`src/rtl/nt_mon_pkg.sv`:
```
// Shared types and constants for the Nt_Node activity monitor.
// Latency: n/a (declarations only).
// Backpressure: n/a.
package nt_mon_pkg;

  typedef enum logic [1:0] {
    IDLE   = 2'd0,
    ARM    = 2'd1,
    COUNT  = 2'd2,
    REPORT = 2'd3
  } mon_state_t;

  localparam int DEF_WINDOW_LEN  = 1024;
  localparam int DEF_CNT_W       = 11;
  localparam int DEF_RARE_THRESH = 4;

  // Width of the rarity comparison domain: one bit of headroom above
  // what is needed to hold a full-window count.
  function automatic int cmp_width(input int window_len);
    return $clog2(window_len + 1) + 1;
  endfunction

endpackage

```
`src/rtl/nt_sat_counter.sv`:
```
// Up-counter with synchronous clear that sticks at all-ones instead of wrapping.
// Latency: count updates one cycle after inc.
// Backpressure: none; inc is ignored once saturated.
module nt_sat_counter #(
  parameter int W = 8
) (
  input  logic         clk,
  input  logic         rst,
  input  logic         clr,
  input  logic         inc,
  output logic [W-1:0] cnt
);

  // Clear has priority over increment; hold at the maximum value.
  always_ff @(posedge clk) begin
    if (rst) begin
      cnt <= '0;
    end else if (clr) begin
      cnt <= '0;
    end else if (inc && (cnt != '1)) begin
      cnt <= cnt + 1'b1;
    end
  end

endmodule

```
`src/rtl/nt_node_activity_monitor.sv`:
```
// Windowed high/toggle counter on a single net, flagging rare activation.
// Latency: report valid WINDOW_LEN+2 cycles after an accepted start.
// Backpressure: report held stable until rpt_valid && rpt_ready.
module nt_node_activity_monitor
  import nt_mon_pkg::*;
#(
  parameter int WINDOW_LEN  = DEF_WINDOW_LEN,
  parameter int CNT_W       = DEF_CNT_W,
  parameter int RARE_THRESH = DEF_RARE_THRESH
) (
  input  logic             I1470_clk,
  input  logic             I1477_rst,
  input  logic             start,
  input  logic             node_in,
  output logic             busy,
  output logic             rpt_valid,
  input  logic             rpt_ready,
  output logic [CNT_W-1:0] rpt_toggles,
  output logic [CNT_W-1:0] rpt_ones,
  output logic             rpt_rare
);

  // Internal counters are wide enough for a full window so that the rarity
  // test sees true counts; only the reported fields saturate to CNT_W.
  localparam int CW = $clog2(WINDOW_LEN + 1);
  localparam int XW = cmp_width(WINDOW_LEN);
  localparam longint SAT_MAX = (64'd1 << CNT_W) - 1;

  mon_state_t    state;
  logic          prev;
  logic [CW-1:0] tog_cnt;
  logic [CW-1:0] ones_cnt;
  logic [CW-1:0] smp_cnt;

  logic          in_count;
  logic          samp_tog;
  logic          last_sample;
  logic [CW-1:0] tog_fin;
  logic [CW-1:0] ones_fin;
  logic [XW-1:0] tog_x;
  logic [XW-1:0] ones_x;
  logic          rare_fin;

  assign in_count    = (state == COUNT);
  assign samp_tog    = (node_in != prev);
  assign last_sample = in_count && (smp_cnt == CW'(WINDOW_LEN - 1));

  nt_sat_counter #(.W(CW)) u_tog_cnt (
    .clk (I1470_clk),
    .rst (I1477_rst),
    .clr (state == ARM),
    .inc (in_count && samp_tog),
    .cnt (tog_cnt)
  );

  nt_sat_counter #(.W(CW)) u_ones_cnt (
    .clk (I1470_clk),
    .rst (I1477_rst),
    .clr (state == ARM),
    .inc (in_count && node_in),
    .cnt (ones_cnt)
  );

  nt_sat_counter #(.W(CW)) u_smp_cnt (
    .clk (I1470_clk),
    .rst (I1477_rst),
    .clr (state == ARM),
    .inc (in_count),
    .cnt (smp_cnt)
  );

  // Clamp a full-range count into the report field width.
  function automatic logic [CNT_W-1:0] sat_rpt(input logic [CW-1:0] v);
    if ((CNT_W < CW) && (longint'(v) > SAT_MAX)) begin
      return '1;
    end
    return CNT_W'(v);
  endfunction

  // Final counts include the sample taken on the last window cycle, so the
  // report can be registered on the same edge that leaves COUNT.
  always_comb begin
    tog_fin  = tog_cnt + CW'(samp_tog);
    ones_fin = ones_cnt + CW'(node_in);
    tog_x    = XW'(tog_fin);
    ones_x   = XW'(ones_fin);
    rare_fin = (tog_x < XW'(RARE_THRESH)) ||
               (ones_x < XW'(RARE_THRESH)) ||
               (ones_x > XW'(WINDOW_LEN - RARE_THRESH));
  end

  // Control FSM with registered busy/report outputs and the prev-sample flop.
  always_ff @(posedge I1470_clk) begin
    if (I1477_rst) begin
      state       <= IDLE;
      busy        <= 1'b0;
      rpt_valid   <= 1'b0;
      rpt_rare    <= 1'b0;
      rpt_toggles <= '0;
      rpt_ones    <= '0;
      prev        <= 1'b0;
    end else begin
      case (state)
        IDLE: begin
          if (start) begin
            state <= ARM;
            busy  <= 1'b1;
          end
        end
        ARM: begin
          prev  <= node_in;
          state <= COUNT;
        end
        COUNT: begin
          prev <= node_in;
          if (last_sample) begin
            state       <= REPORT;
            rpt_valid   <= 1'b1;
            rpt_toggles <= sat_rpt(tog_fin);
            rpt_ones    <= sat_rpt(ones_fin);
            rpt_rare    <= rare_fin;
          end
        end
        REPORT: begin
          if (rpt_ready) begin
            rpt_valid <= 1'b0;
            if (start) begin
              state <= ARM;
            end else begin
              state <= IDLE;
              busy  <= 1'b0;
            end
          end
        end
        default: begin
          state <= IDLE;
          busy  <= 1'b0;
        end
      endcase
    end
  end

endmodule

```
`config.mk`:
```
export PLATFORM = asap7
export DESIGN_NAME = nt_node_activity_monitor
export DESIGN_NICKNAME = d
export VERILOG_FILES = /design/src/rtl/nt_mon_pkg.sv /design/src/rtl/nt_sat_counter.sv /design/src/rtl/nt_node_activity_monitor.sv
export SDC_FILE = /design/constraint.sdc
export NUM_CORES = 1
export LEC_CHECK = 0
export ABC_AREA = 1
export BUFFER_PORTS_ARGS = -buffer_cell BUFx2_ASAP7_75t_R
export CAP_MARGIN = 25
export CORE_MARGIN = 1
export CORE_UTILIZATION = 50
export CORNER = WC
export CTS_CLUSTER_DIAMETER = 40
export DETAILED_ROUTE_END_ITERATION = 16
export GPL_TIMING_DRIVEN = 0
export PLACE_DENSITY_LB_ADDON = 0.08
export SYNTH_ARGS = -nofsm -noshare
export SYNTH_HDL_FRONTEND = slang
export SYNTH_SLANG_ARGS = --single-unit
```
`constraint.sdc`:
```
# times in ps, capacitances in fF
create_clock -name I1470_clk -period 477 [get_ports I1470_clk]
set_input_delay 95.4 -clock I1470_clk [delete_from_list [all_inputs] [get_ports I1470_clk]]
set_output_delay 95.4 -clock I1470_clk [all_outputs]
set_load 1 [all_outputs]
```
==> Yosys cells after proc, flatten, opt, wreduce, memory -nomap -nowiden <==
Index checks and enable logic that the tools add are counted.
{ "word_totals": {"regBits": 61, "word_cells": 59, "inputBits": 5, "out_inout_bits": 25} }
{ "classes": {"n_eq_ne": 12, "n_reduce_logical": 17, "n_addsub": 5, "order_cmp": 3, "mux": 12} }
{ "op_table": {"columns": ["operator", "count"], "rows": [
  ["adder 11 x 1 -> 11 bit (second input constant)", 3],
  ["!= test 11 bit (second input constant)", 3],
  ["adder 11 x 1 -> 11 bit", 2],
  ["less-than comparator 11 x 3 -> 1 bit (second input constant)", 2],
  ["== test 11 x 10 -> 1 bit (second input constant)", 1],
  ["greater-than comparator 11 x 10 -> 1 bit (second input constant)", 1],
  ["one-hot mux 2 bit (4 select lines)", 1],
  ["logical AND 1 bit", 6],
  ["2-to-1 mux 1 bit", 6],
  ["2-to-1 mux 2 bit", 3],
  ["!= test 2 bit (second input constant)", 3],
  ["AND reduction 3 bit", 2],
  ["== test 2 bit (second input constant)", 2],
  ["one-hot mux 1 bit (2 select lines)", 2],
  ["AND reduction 4 bit", 1],
  ["nonzero test 2 bit", 2],
  ["OR reduction 2 bit", 2],
  ["== test 2 x 1 -> 1 bit (second input constant)", 1],
  ["logical NOT 2 bit", 1],
  ["logical OR 1 bit", 2],
  ["!= test 2 x 1 -> 1 bit (second input constant)", 1],
  ["AND reduction 2 bit", 1],
  ["!= test 1 bit", 1]
]} }

==> Longest topological paths before layout <==
Gate-level depths: netlist of run 1.
{ "logic_depth": {"word_depth": 5, "mapped_depth": 11, "mapped_depth_nobuf": 10} }

==> Hierarchy <==
From an unflattened synthesis of run 1, not the netlist that was laid out.
{ "hier_totals": {"hier_cells": 510, "hier_area_um2": 60.492} }
{ "by_module_without_submodules": {"columns": ["mod", "area_per_inst_um2", "cells_per_inst", "seq_area_each_um2", "instances"], "rows": [
  ["nt_sat_counter", 10.527, 86, 3.208, 3],
  ["nt_node_activity_monitor", 28.912, 252, 8.165, 1]
]} }

==> Worst setup path after synthesis of run 1 <==
Ideal clock, no wire load.
{ "synth_timing": {"kind": "register to register", "start": "register u_tog_cnt.cnt[0]", "end": "register rpt_toggles[8]", "arrival_time_ps": 417.9, "path_stages_with_launch": 8, "path_buffers": 0, "path_slack_ps": 30.9, "required_ps": 448.8, "setup_ps": 28.2, "synth_period_minus_slack_ps": 446.1, "cell_sequence": "DFFHQNx1 NOR2x2 NAND2x1 NOR2x1 AND2x2 XOR2x2 OA21x2 OA21x2"} }
{ "synth_between": {"elab_chain_len": 1} }
{ "synth_lines": {"columns": ["item", "line", "source"], "rows": [
  ["start, declared", "nt_sat_counter.sv:11", "output logic [W-1:0] cnt"],
  ["start signal, assigned", "nt_sat_counter.sv:21", "cnt <= cnt + 1'b1;"],
  ["adder 11 x 1 -> 11 bit", "nt_node_activity_monitor.sv:83", "tog_fin = tog_cnt + CW'(samp_tog);"],
  ["end signal, assigned", "nt_node_activity_monitor.sv:119", "rpt_toggles <= sat_rpt(tog_fin);"],
  ["end, declared", "nt_node_activity_monitor.sv:18", "output logic [CNT_W-1:0] rpt_toggles,"]
]} }
No other way between the ends.
A chain may end at the register's enable or synchronous reset.

==> Worst setup path in the final report of run 1 <==
{ "layout_timing": {"start": "register u_smp_cnt.cnt[0]", "end": "register rpt_toggles[8]"} }
{ "layout_between": {"elab_chain_len": 3} }
{ "layout_lines": {"columns": ["item", "line", "source"], "rows": [
  ["start, declared", "nt_sat_counter.sv:11", null],
  ["start signal, assigned", "nt_sat_counter.sv:21", null],
  ["== test 11 x 10 -> 1 bit", "nt_node_activity_monitor.sv:46", "assign last_sample = in_count && (smp_cnt == CW'(WINDOW_LEN - 1));"],
  ["logical AND 1 bit", "nt_node_activity_monitor.sv:46", null],
  ["AND reduction 2 bit (no line)", null, null]
]} }
No other way between the ends.

==> reports/metrics.csv, run 1 <==
metric,value,unit
status,finished clean,
ir_worst_vdd,2.026,mV
synthToLayoutAreaGrowth,12.36,%
overflow,0,
die_h,12.45,microns
fmax,2.192,GHz
yosys-top-cells-area,"DFFHQNx1, OA21x2, NOR2x1",
cts_max_level,3,
grt_pass1_wl,1545,microns
grt_pass1_vias,3302,
cts.clk_slew.worst_paths,48,ps
critPathBufInv,1,
cp.arrival,532,ps
synthArstFlopShare,0,%
instances_no_fill,566,
max-cap-violations,0,
n_antenna_cell,0,
port_buffers,28,
die_area,155.1,sq um
timing.final.crit_share,95.63,%
rows,38,
n_fill_cell,588,
cts_made_buffers,9,
regArea,17.80,sq um
first_pass_iters,3,
syn_inst,441,
syn_nets,446,
path_cells,NOR2x2 -> NAND3x2 -> NOR2x2 -> NAND2x2 -> NOR2x2 -> NAND2x2 -> BUFx4f -> OA21x2 -> OA21x2,
nets,491,
holdCritPathClass,input port to flip-flop,
ys_top_cells_by_count,"INVx1, DFFHQNx1, NOR2x1",
placed_cells,545,
ios,30,
yosysMostFrequentCell,INVx1,
utilization,57.40,%
wl_m3,409,microns
cpLargestDelayFamily,simple AND/OR/NAND/NOR gates,
rsz0062_at_grt,no,
cts_tree,done,
ant_nets,0,
setup_ws,20.85,ps
place.detailed.hpwl,717,microns
ctsRootBufferMaster,BUFx2,
switching_share,24.02,%
pwr-share-seq,47.4,%
p_comb_share,12.3,%
clk_latency,95,ps
syn_area_per_cell,0.1239,sq um
hold_buffers,0,
core-area,106.9,sq um
p_leak,0.8394,uW
synth-seq-area-share,32.56,%
critPathMostFrequentCell,NOR2x2,
critPathKind,flip-flop to flip-flop,
worst_pin_slew,129.6,ps
cp.required,552,ps
cp_max_fo,10,
start_util,51.09,%
ys_types,33,
hold_viol_final,0,
clk_path_buf_depth,2,
finClkSkew,8.689,ps
synthFlopType,DFFHQNx1,
syn-cell-area,54.63,sq um
dr.first_iter.drc_count,62,
synth_top_area_share,32.56,%
die_x,12.45,microns
postRouteWirelength,919,microns
drive_above_1_share,34.49,%
startpoint_type,flip-flop,
vias,3445,
route.m4.wl,68,microns
intPower,196.8,uW
cp-end-kind,flip-flop,
p_per_area,4238,nW/um^2
yosysTopAreaCell,DFFHQNx1,
routed_via_density,6.087,
m2_length,425,microns
drv_slew,0,
cts.sinks,61,
reg2reg_slack,21,ps
avgRoutedWirePerCell,1.624,microns
clkPwrFrac,40.3,%
pre_cts_slack,-13.64,ps
min_period,456.1,ps
multiInputGateArea,31.08,sq um
place_congestion,0.5116,
ys_ff_latch,61,
slew_headroom,59.49,%
slowest_stage,DFFHQNx1,
cp_slowest_stage_delay,109,ps
drcViolationCount,0,
setup_viol,0,
grt_usage,7.843,%
p_sw,62.49,uW
ys.warnings.count,1,
grt_max_degree,11,
-- worst min-delay path, cell delays in order --
cell,delay [ps]
BUFx2,22
NOR2x1,19
OA21x2,37
-- final cells by class --
cell class	instances	area share (%)
multi-input combinational	289	50.64
sequential	61	29.00
inverter	72	5.368
timing repair buffer	34	4.038
buffer	19	4.038
tap	76	3.610
clock buffer	15	3.302
-- logic make-up (layout without fill, tap and decap cells) --
kind of cell,after synthesis,in the layout,share of synthesized area (%)
DFF,61,61,32.56
AOI/OAI and AO/OA,115,115,22.23
xor gates and xnor gates,15,15,4.430
buffers and inverters,91,140,10.54
and+or+nand+nor,159,159,30.24
-- power groups by stage --
stage / registers, uW / logic [uW] / clock network [uW]
after floorplan: 129 / 26.9 / 0
after global placement: 129 / 31.0 / 0
after detailed placement: 129 / 31.2 / 0
after CTS: 123 / 31.7 / 106
after global routing: 123 / 33.7 / 111
final: 123 / 32.0 / 105
-- through the flow --
step / cell area [sq um] / power (uW) / setup TNS [ps] / hold WS (ps)
after global placement: 58.89 / 159.9 / -50.85 / 78.24
after floorplan: 54.63 / 155.6 / 0 / 75.56
final: 61.38 / 260.2 / 0 / 51.88
after global routing: 61.38 / 268.1 / 0 / 41.78
after CTS: 60.99 / 261.5 / 0 / 49.55
after detailed placement: 58.89 / 160.1 / -62.06 / 78.67
-- layer usage --
metal	GRT usage [%]	up-vias	share of wire [%]
M1	-	1490	-
M4	2.605	21	7.4
M3	14.15	101	45
M5	2.096	0	1.7
M2	19.67	1833	46
M6	0	0	0
M7	0	-	0
-- repair_timing --
item                       4_1_cts  5_1_grt
pin swaps                        0        0
setup buffers                    1        5
cloned                           0        0
gates resized for setup          0        2
setup endpoints to repair        1       11
-- state kept, by name, summed over array words and instances (netlist names) --
signal and flops:
u_ones_cnt.cnt 11, u_smp_cnt.cnt 11, rpt_valid 1, busy 1, prev 1, state 2
rpt_toggles 11, rpt_rare 1, u_tog_cnt.cnt 11, rpt_ones 11
-- final timing paths --
check                   startpoint              to  depth (start not counted)
setup / recovery  u_smp_cnt.cnt[0]  rpt_toggles[8]                          9
hold / removal           rpt_ready        state[1]                          3
setup reg to reg  u_smp_cnt.cnt[0]  rpt_toggles[8]                          9
hold reg to reg        rpt_ones[0]     rpt_ones[0]                          1
-- cells in the final DEF, fill, tap and decap left out, types with 14 or more instances in the layout --
master | synthesis | final
AO21x1 | 30 | 30
NAND2x1 | 34 | 34
NOR2x1 | 47 | 47
BUFx2 | 8 | 50
DFFHQNx1 | 61 | 60
OA21x2 | 41 | 41
AND3x1 | 18 | 18
INVx1 | 68 | 68
XOR2x2 | 14 | 14
AOI21x1 | 27 | 27
AND2x2 | 18 | 18
Power figures use the tool's default switching activity.
==> inputs of run 2 (changes only) <==
Settings changed: CORE_ASPECT_RATIO set to 1.2, GPL_TIMING_DRIVEN 0 to not set.
==> run 2 against run 1 <==
Critical path depth is 1 lower. Register-to-register slack better by 7 ps. Clock power is 22% higher. Clock-buffer cell count is 1 lower. Setup slack better by 7.3 ps. Clock skew is 2.2 ps lower. Critical endpoint is now rpt_ones[3]. Largest power group is now the clock network.
==> reports/metrics.csv, run 2 (synthesized netlist as in run 1, its figures left out) <==
metric,value,unit,change
status,finished clean,,
routed_via_density,6.133,,+0.76%
max-cap-violations,0,,unchanged
critPathKind,flip-flop to flip-flop,,
cts.clk_slew.worst_paths,33,ps,-15 ps
m2_length,393,microns,-7.5%
vias,3551,,+3.1%
n_antenna_cell,0,,unchanged
cts_max_level,3,,unchanged
cp_max_fo,14,,+4
route.m4.wl,45,microns,-34%
critPathMostFrequentCell,NOR2x2,,
start_util,50.69,%,-0.40 points
grt_usage,7.613,%,-0.23 points
nets,495,,+0.81%
utilization,57.03,%,-0.37 points
synthToLayoutAreaGrowth,12.52,%,
cts_tree,done,,
drive_above_1_share,34.95,%,+0.46 points
postRouteWirelength,907,microns,-1.3%
n_fill_cell,603,,+2.6%
slew_headroom,59.57,%,+0.077 points
ant_nets,0,,unchanged
drv_slew,0,,unchanged
die_x,11.54,microns,-7.3%
p_per_area,4595,nW/um^2,+8.4%
cts.sinks,61,,unchanged
min_period,448.9,ps,-7.293 ps
grt_pass1_wl,1531,microns,-0.91%
hold_viol_final,0,,unchanged
avgRoutedWirePerCell,1.566,microns,-3.5%
p_leak,0.8170,uW,-2.7%
rsz0062_at_grt,no,,
drcViolationCount,0,,unchanged
wl_m3,448,microns,+9.5%
rows,42,,+11%
ios,30,,unchanged
cp.arrival,521,ps,-11 ps
core-area,107.8,sq um,+0.79%
cp.required,549,ps,-3 ps
grt_max_degree,19,,+8
dr.first_iter.drc_count,38,,-39%
place.detailed.hpwl,712.3,microns,-0.66%
cts-resized-gates,0,,unchanged
timing.final.crit_share,94.10,%,-1.5 points
ir_worst_vdd,1.635,mV,-19%
cp-end-kind,flip-flop,,
clk_latency,91,ps,-4 ps
finClkSkew,6.535,ps,-2.154 ps
clk_path_buf_depth,2,,unchanged
path_cells,NOR2x2 -> NAND3x2 -> NOR2x2 -> NAND2x2 -> NOR2x2 -> NAND2x2 -> OA21x2 -> OA21x2,,
die_area,155.2,sq um,+0.12%
slowest_stage,DFFHQNx1,,
worst_pin_slew,129.4,ps,-0.2480 ps
mostFrequentLayoutCell,INVx1,,
final_cell_mix,"INVx1, DFFHQNx1, BUFx2, NOR2x1, OA21x2",,
holdWs,44.39,ps,-7.487 ps
fmax,2.228,GHz,+1.6%
place_congestion,0.5301,,+3.6%
ctsRootBufferMaster,BUFx4,,
overflow,0,,unchanged
setup_tns,0,ps,unchanged
holdCritPathClass,input port to flip-flop,,
grt_pass1_vias,3361,,+1.8%
setup_viol,0,,unchanged
port_buffers,29,,+3.6%
startpoint_type,flip-flop,,
cp_slowest_stage_delay,103,ps,-7 ps
first_pass_iters,4,,+1
cts_made_buffers,9,,unchanged
die_h,13.45,microns,+8.0%
[run 2: changes by cell type in the layout (fill, tap and decap cells not counted), moves of 2 or more]
| cell | change |
|---|---|
| BUFx4 | +8 |
| BUFx2 | +5 |
| BUFx6f | -4 |
| BUFx12f | -3 |
| BUFx4f | -2 |
| INVx3 | +2 |
[run 2: final timing paths]
check                     to  cells past startpoint  slack (ps)        startpoint
max              rpt_ones[3]                      8          28  u_smp_cnt.cnt[1]
min                rpt_valid                      2          44         I1477_rst
max reg2reg      rpt_ones[3]                      8          28  u_smp_cnt.cnt[1]
min reg2reg  rpt_toggles[10]                      1          79   rpt_toggles[10]
[run 2: report_power, final]
part | switching, uW | internal, uW
clock network | 46.8 | 81.2
registers | 1.72 | 122
logic | 17.3 | 13.0
total | 65.7 | 216
[run 2: through the flow]
step | setup WS, ps | total power [uW] | area, sq um | std cells
6_report | 28.15 | 282.4 | 61.47 | 579
3_5_place_dp | 22.64 | 158.1 | 58.55 | 558
2_1_floorplan | 30.86 | 155.6 | 54.63 | 441
3_3_place_gp | 29.85 | 157.9 | 58.55 | 558
5_1_grt | 4.928 | 289.0 | 61.47 | 579
4_1_cts | 20.74 | 282.3 | 61.10 | 574
[run 2: what timing repair did]
action / 4_1_cts / 5_1_grt
hold buffers: 0 / 0
setup endpoints to repair: 0 / 1
setup buffers: 0 / 5
[run 2: per-layer routing]
metal / vias up / track usage [%] / share of wire (%)
M7: - / 0 / 0
M6: 0 / 0 / 0
M5: 0 / 2.278 / 2.1
M4: 22 / 2.177 / 5.0
M3: 96 / 15.18 / 49
M2: 1933 / 17.41 / 43
M1: 1500 / - / -
[run 2: critical path: cells and delay by family (launching register included)]
family | cells | cell delay (ps)
DFF | 1 | 103
and+or+nand+nor | 6 | 237
AOI/OAI and AO/OA | 2 | 86
[run 2: final cells by class]
cell class | count | area (sq um) | area share [%]
well taps | 84 | 2.449 | 3.985
clock inverters | 2 | 0.1458 | 0.2372
flip-flops and latches | 61 | 17.79 | 28.94
multi-input cells | 289 | 31.08 | 50.57
repair buffers | 57 | 4.301 | 6.997
clock buffers | 14 | 2.406 | 3.914
inverters | 72 | 3.295 | 5.361
==> inputs of run 3 (changes only) <==
Settings changed: RECOVER_POWER set to 100.
==> run 3 against run 2 <==
First-iteration DRC count decreased by 5.3%. Clock skew hardly changed. Register-to-register slack got worse by 7 ps. Power down 0.34%. Clock-buffer cell count did not move. Utilization decreased by 0.34 points. Sequential share of layout area grew 0.17 points. Maximum frequency down 1.4%. Setup slack worse by 6.5 ps. Worst hold slack better by 0.51 ps. Largest power group unchanged. Highest routed layer unchanged.
==> reports/metrics.csv, run 3 (synthesized netlist as in run 1, its figures left out) <==
metric,value,unit,change
cp.required,549,ps,about the same
rows,42,,unchanged
clk_path_buf_depth,2,,unchanged
place.detailed.hpwl,712.3,microns,unchanged
cts-resized-gates,0,,unchanged
min-delay-start,I1477_rst,,
cp.arrival,528,ps,+7 ps
n_fill_cell,608,,+0.83%
slew_headroom,60.30,%,+0.74 points
port_buffers,29,,unchanged
first_pass_iters,3,,-1
m2_length,393,microns,unchanged
cp_max_fo,15,,+1
critPathKind,flip-flop to flip-flop,,
p_leak,0.8053,uW,-1.4%
die_area,155.2,sq um,unchanged
hold_viol_final,0,,unchanged
vias,3544,,-0.20%
routed_via_density,6.121,,-0.20%
drcViolationCount,0,,unchanged
grt_pass1_wl,1531,microns,unchanged
status,finished clean,,
final_cell_mix,"INVx1, DFFHQNx1, BUFx2, NOR2x1, OA21x2",,
utilization,56.70,%,-0.34 points
max-cap-violations,0,,unchanged
ctsRootBufferMaster,BUFx4,,
drive_above_1_share,34.34,%,-0.61 points
cts_tree,done,,
holdWs,44.90,ps,+0.5058 ps
placed_cells,558,,unchanged
avgRoutedWirePerCell,1.568,microns,+0.11%
finClkSkew,6.525,ps,-0.01078 ps
worst-r2r-cell-count,9,,+1
reg2reg_from,u_ones_cnt.cnt[3],,
startpoint_type,flip-flop,,
holdCritPathClass,input port to flip-flop,,
drv_slew,0,,unchanged
wl_m3,450,microns,+0.45%
crit_start,u_ones_cnt.cnt[3],,
rsz0062_at_grt,no,,
setup_viol,0,,unchanged
die_x,11.54,microns,unchanged
timing.final.crit_share,95.47,%,+1.4 points
clk_latency,91,ps,about the same
r2r-end,u_ones_cnt.cnt[4],,
mostFrequentLayoutCell,INVx1,,
cts_made_buffers,9,,unchanged
fmax,2.196,GHz,-1.4%
worst_pin_slew,127.0,ps,-2.366 ps
start_util,50.69,%,unchanged
cts.clk_slew.worst_paths,33,ps,about the same
n_antenna_cell,0,,unchanged
cts_max_level,3,,unchanged
cp-endpoint,u_ones_cnt.cnt[4],,
min_period,455.4,ps,+6.529 ps
p_per_area,4607,nW/um^2,+0.26%
pre_cts_slack,22.64,ps,unchanged
cts.sinks,61,,unchanged
grt_pass1_vias,3361,,unchanged
ant_nets,0,,unchanged
core-area,107.8,sq um,unchanged
grt_usage,7.613,%,unchanged
grt_max_degree,19,,unchanged
setup_ws,21.62,ps,-6.529 ps
top_layer,M5,,
instances_no_fill,579,,unchanged
hold_buffers,0,,unchanged
postRouteWirelength,908,microns,+0.11%
place_congestion,0.5301,,unchanged
dr.first_iter.drc_count,36,,-5.3%
ios,30,,unchanged
ir_worst_vdd,1.634,mV,about the same
overflow,0,,unchanged
nets,495,,unchanged
die_h,13.45,microns,unchanged
route.m4.wl,45,microns,unchanged
setup_tns,0,ps,unchanged
reg2reg_slack,22,ps,-7 ps
cp-end-kind,flip-flop,,
synthToLayoutAreaGrowth,11.85,%,
## run 3: where the power goes
part	leakage, uW	total, uW	switching [uW]	internal, uW
Clock	0.0495	128	46.6	81.2
Sequential	0.154	123	1.60	122
Combinational	0.602	30.2	17.1	12.5
## run 3: cell type report
cell class | count | area [sq um] | area share [%]
clock buffers | 14 | 2.406 | 3.937
clock inverters | 2 | 0.1458 | 0.2386
inverters | 72 | 3.251 | 5.321
multi-input cells | 289 | 30.91 | 50.58
flip-flops and latches | 61 | 17.79 | 29.11
well taps | 84 | 2.449 | 4.009
repair buffers | 57 | 4.155 | 6.800
## run 3: timing repair
| action | CTS | global route |
|---|---|---|
| hold endpoints to repair | 0 | 0 |
| setup buffers | 0 | 5 |
| setup endpoints to repair | 0 | 1 |
## run 3: worst min path at each step
stage,end,cells past startpoint,slack [ps]
2_1_floorplan,rpt_ones[0],1,76
3_3_place_gp,rpt_toggles[4],1,78
3_5_place_dp,rpt_toggles[4],1,79
4_1_cts,rpt_valid,2,44
5_1_grt,rpt_valid,2,42
6_report,rpt_valid,2,45
## run 3: layer usage
metal / GRT usage [%] / vias up
M7: 0 / -
M6: 0 / 0
M5: 2.278 / 0
M4: 2.177 / 20
M3: 15.18 / 95
M2: 17.41 / 1929
M1: - / 1500
## run 3: critical path: stages, from the launching register on
cell      delay, ps
DFFHQNx1        109
NOR2x1           39
AND2x2           45
INVx1            18
NOR2x1           24
AND2x2           43
NOR2x2           53
NAND2x1          40
OA21x2           46
NOR3x1           17
## run 3: through the flow
step,power [uW],instance area (sq um)
floorplan,155.6,54.63
finish,281.5,61.10
detailed placement,158.1,58.55
CTS,282.3,61.10
global route,288.2,61.10
global placement,157.9,58.55
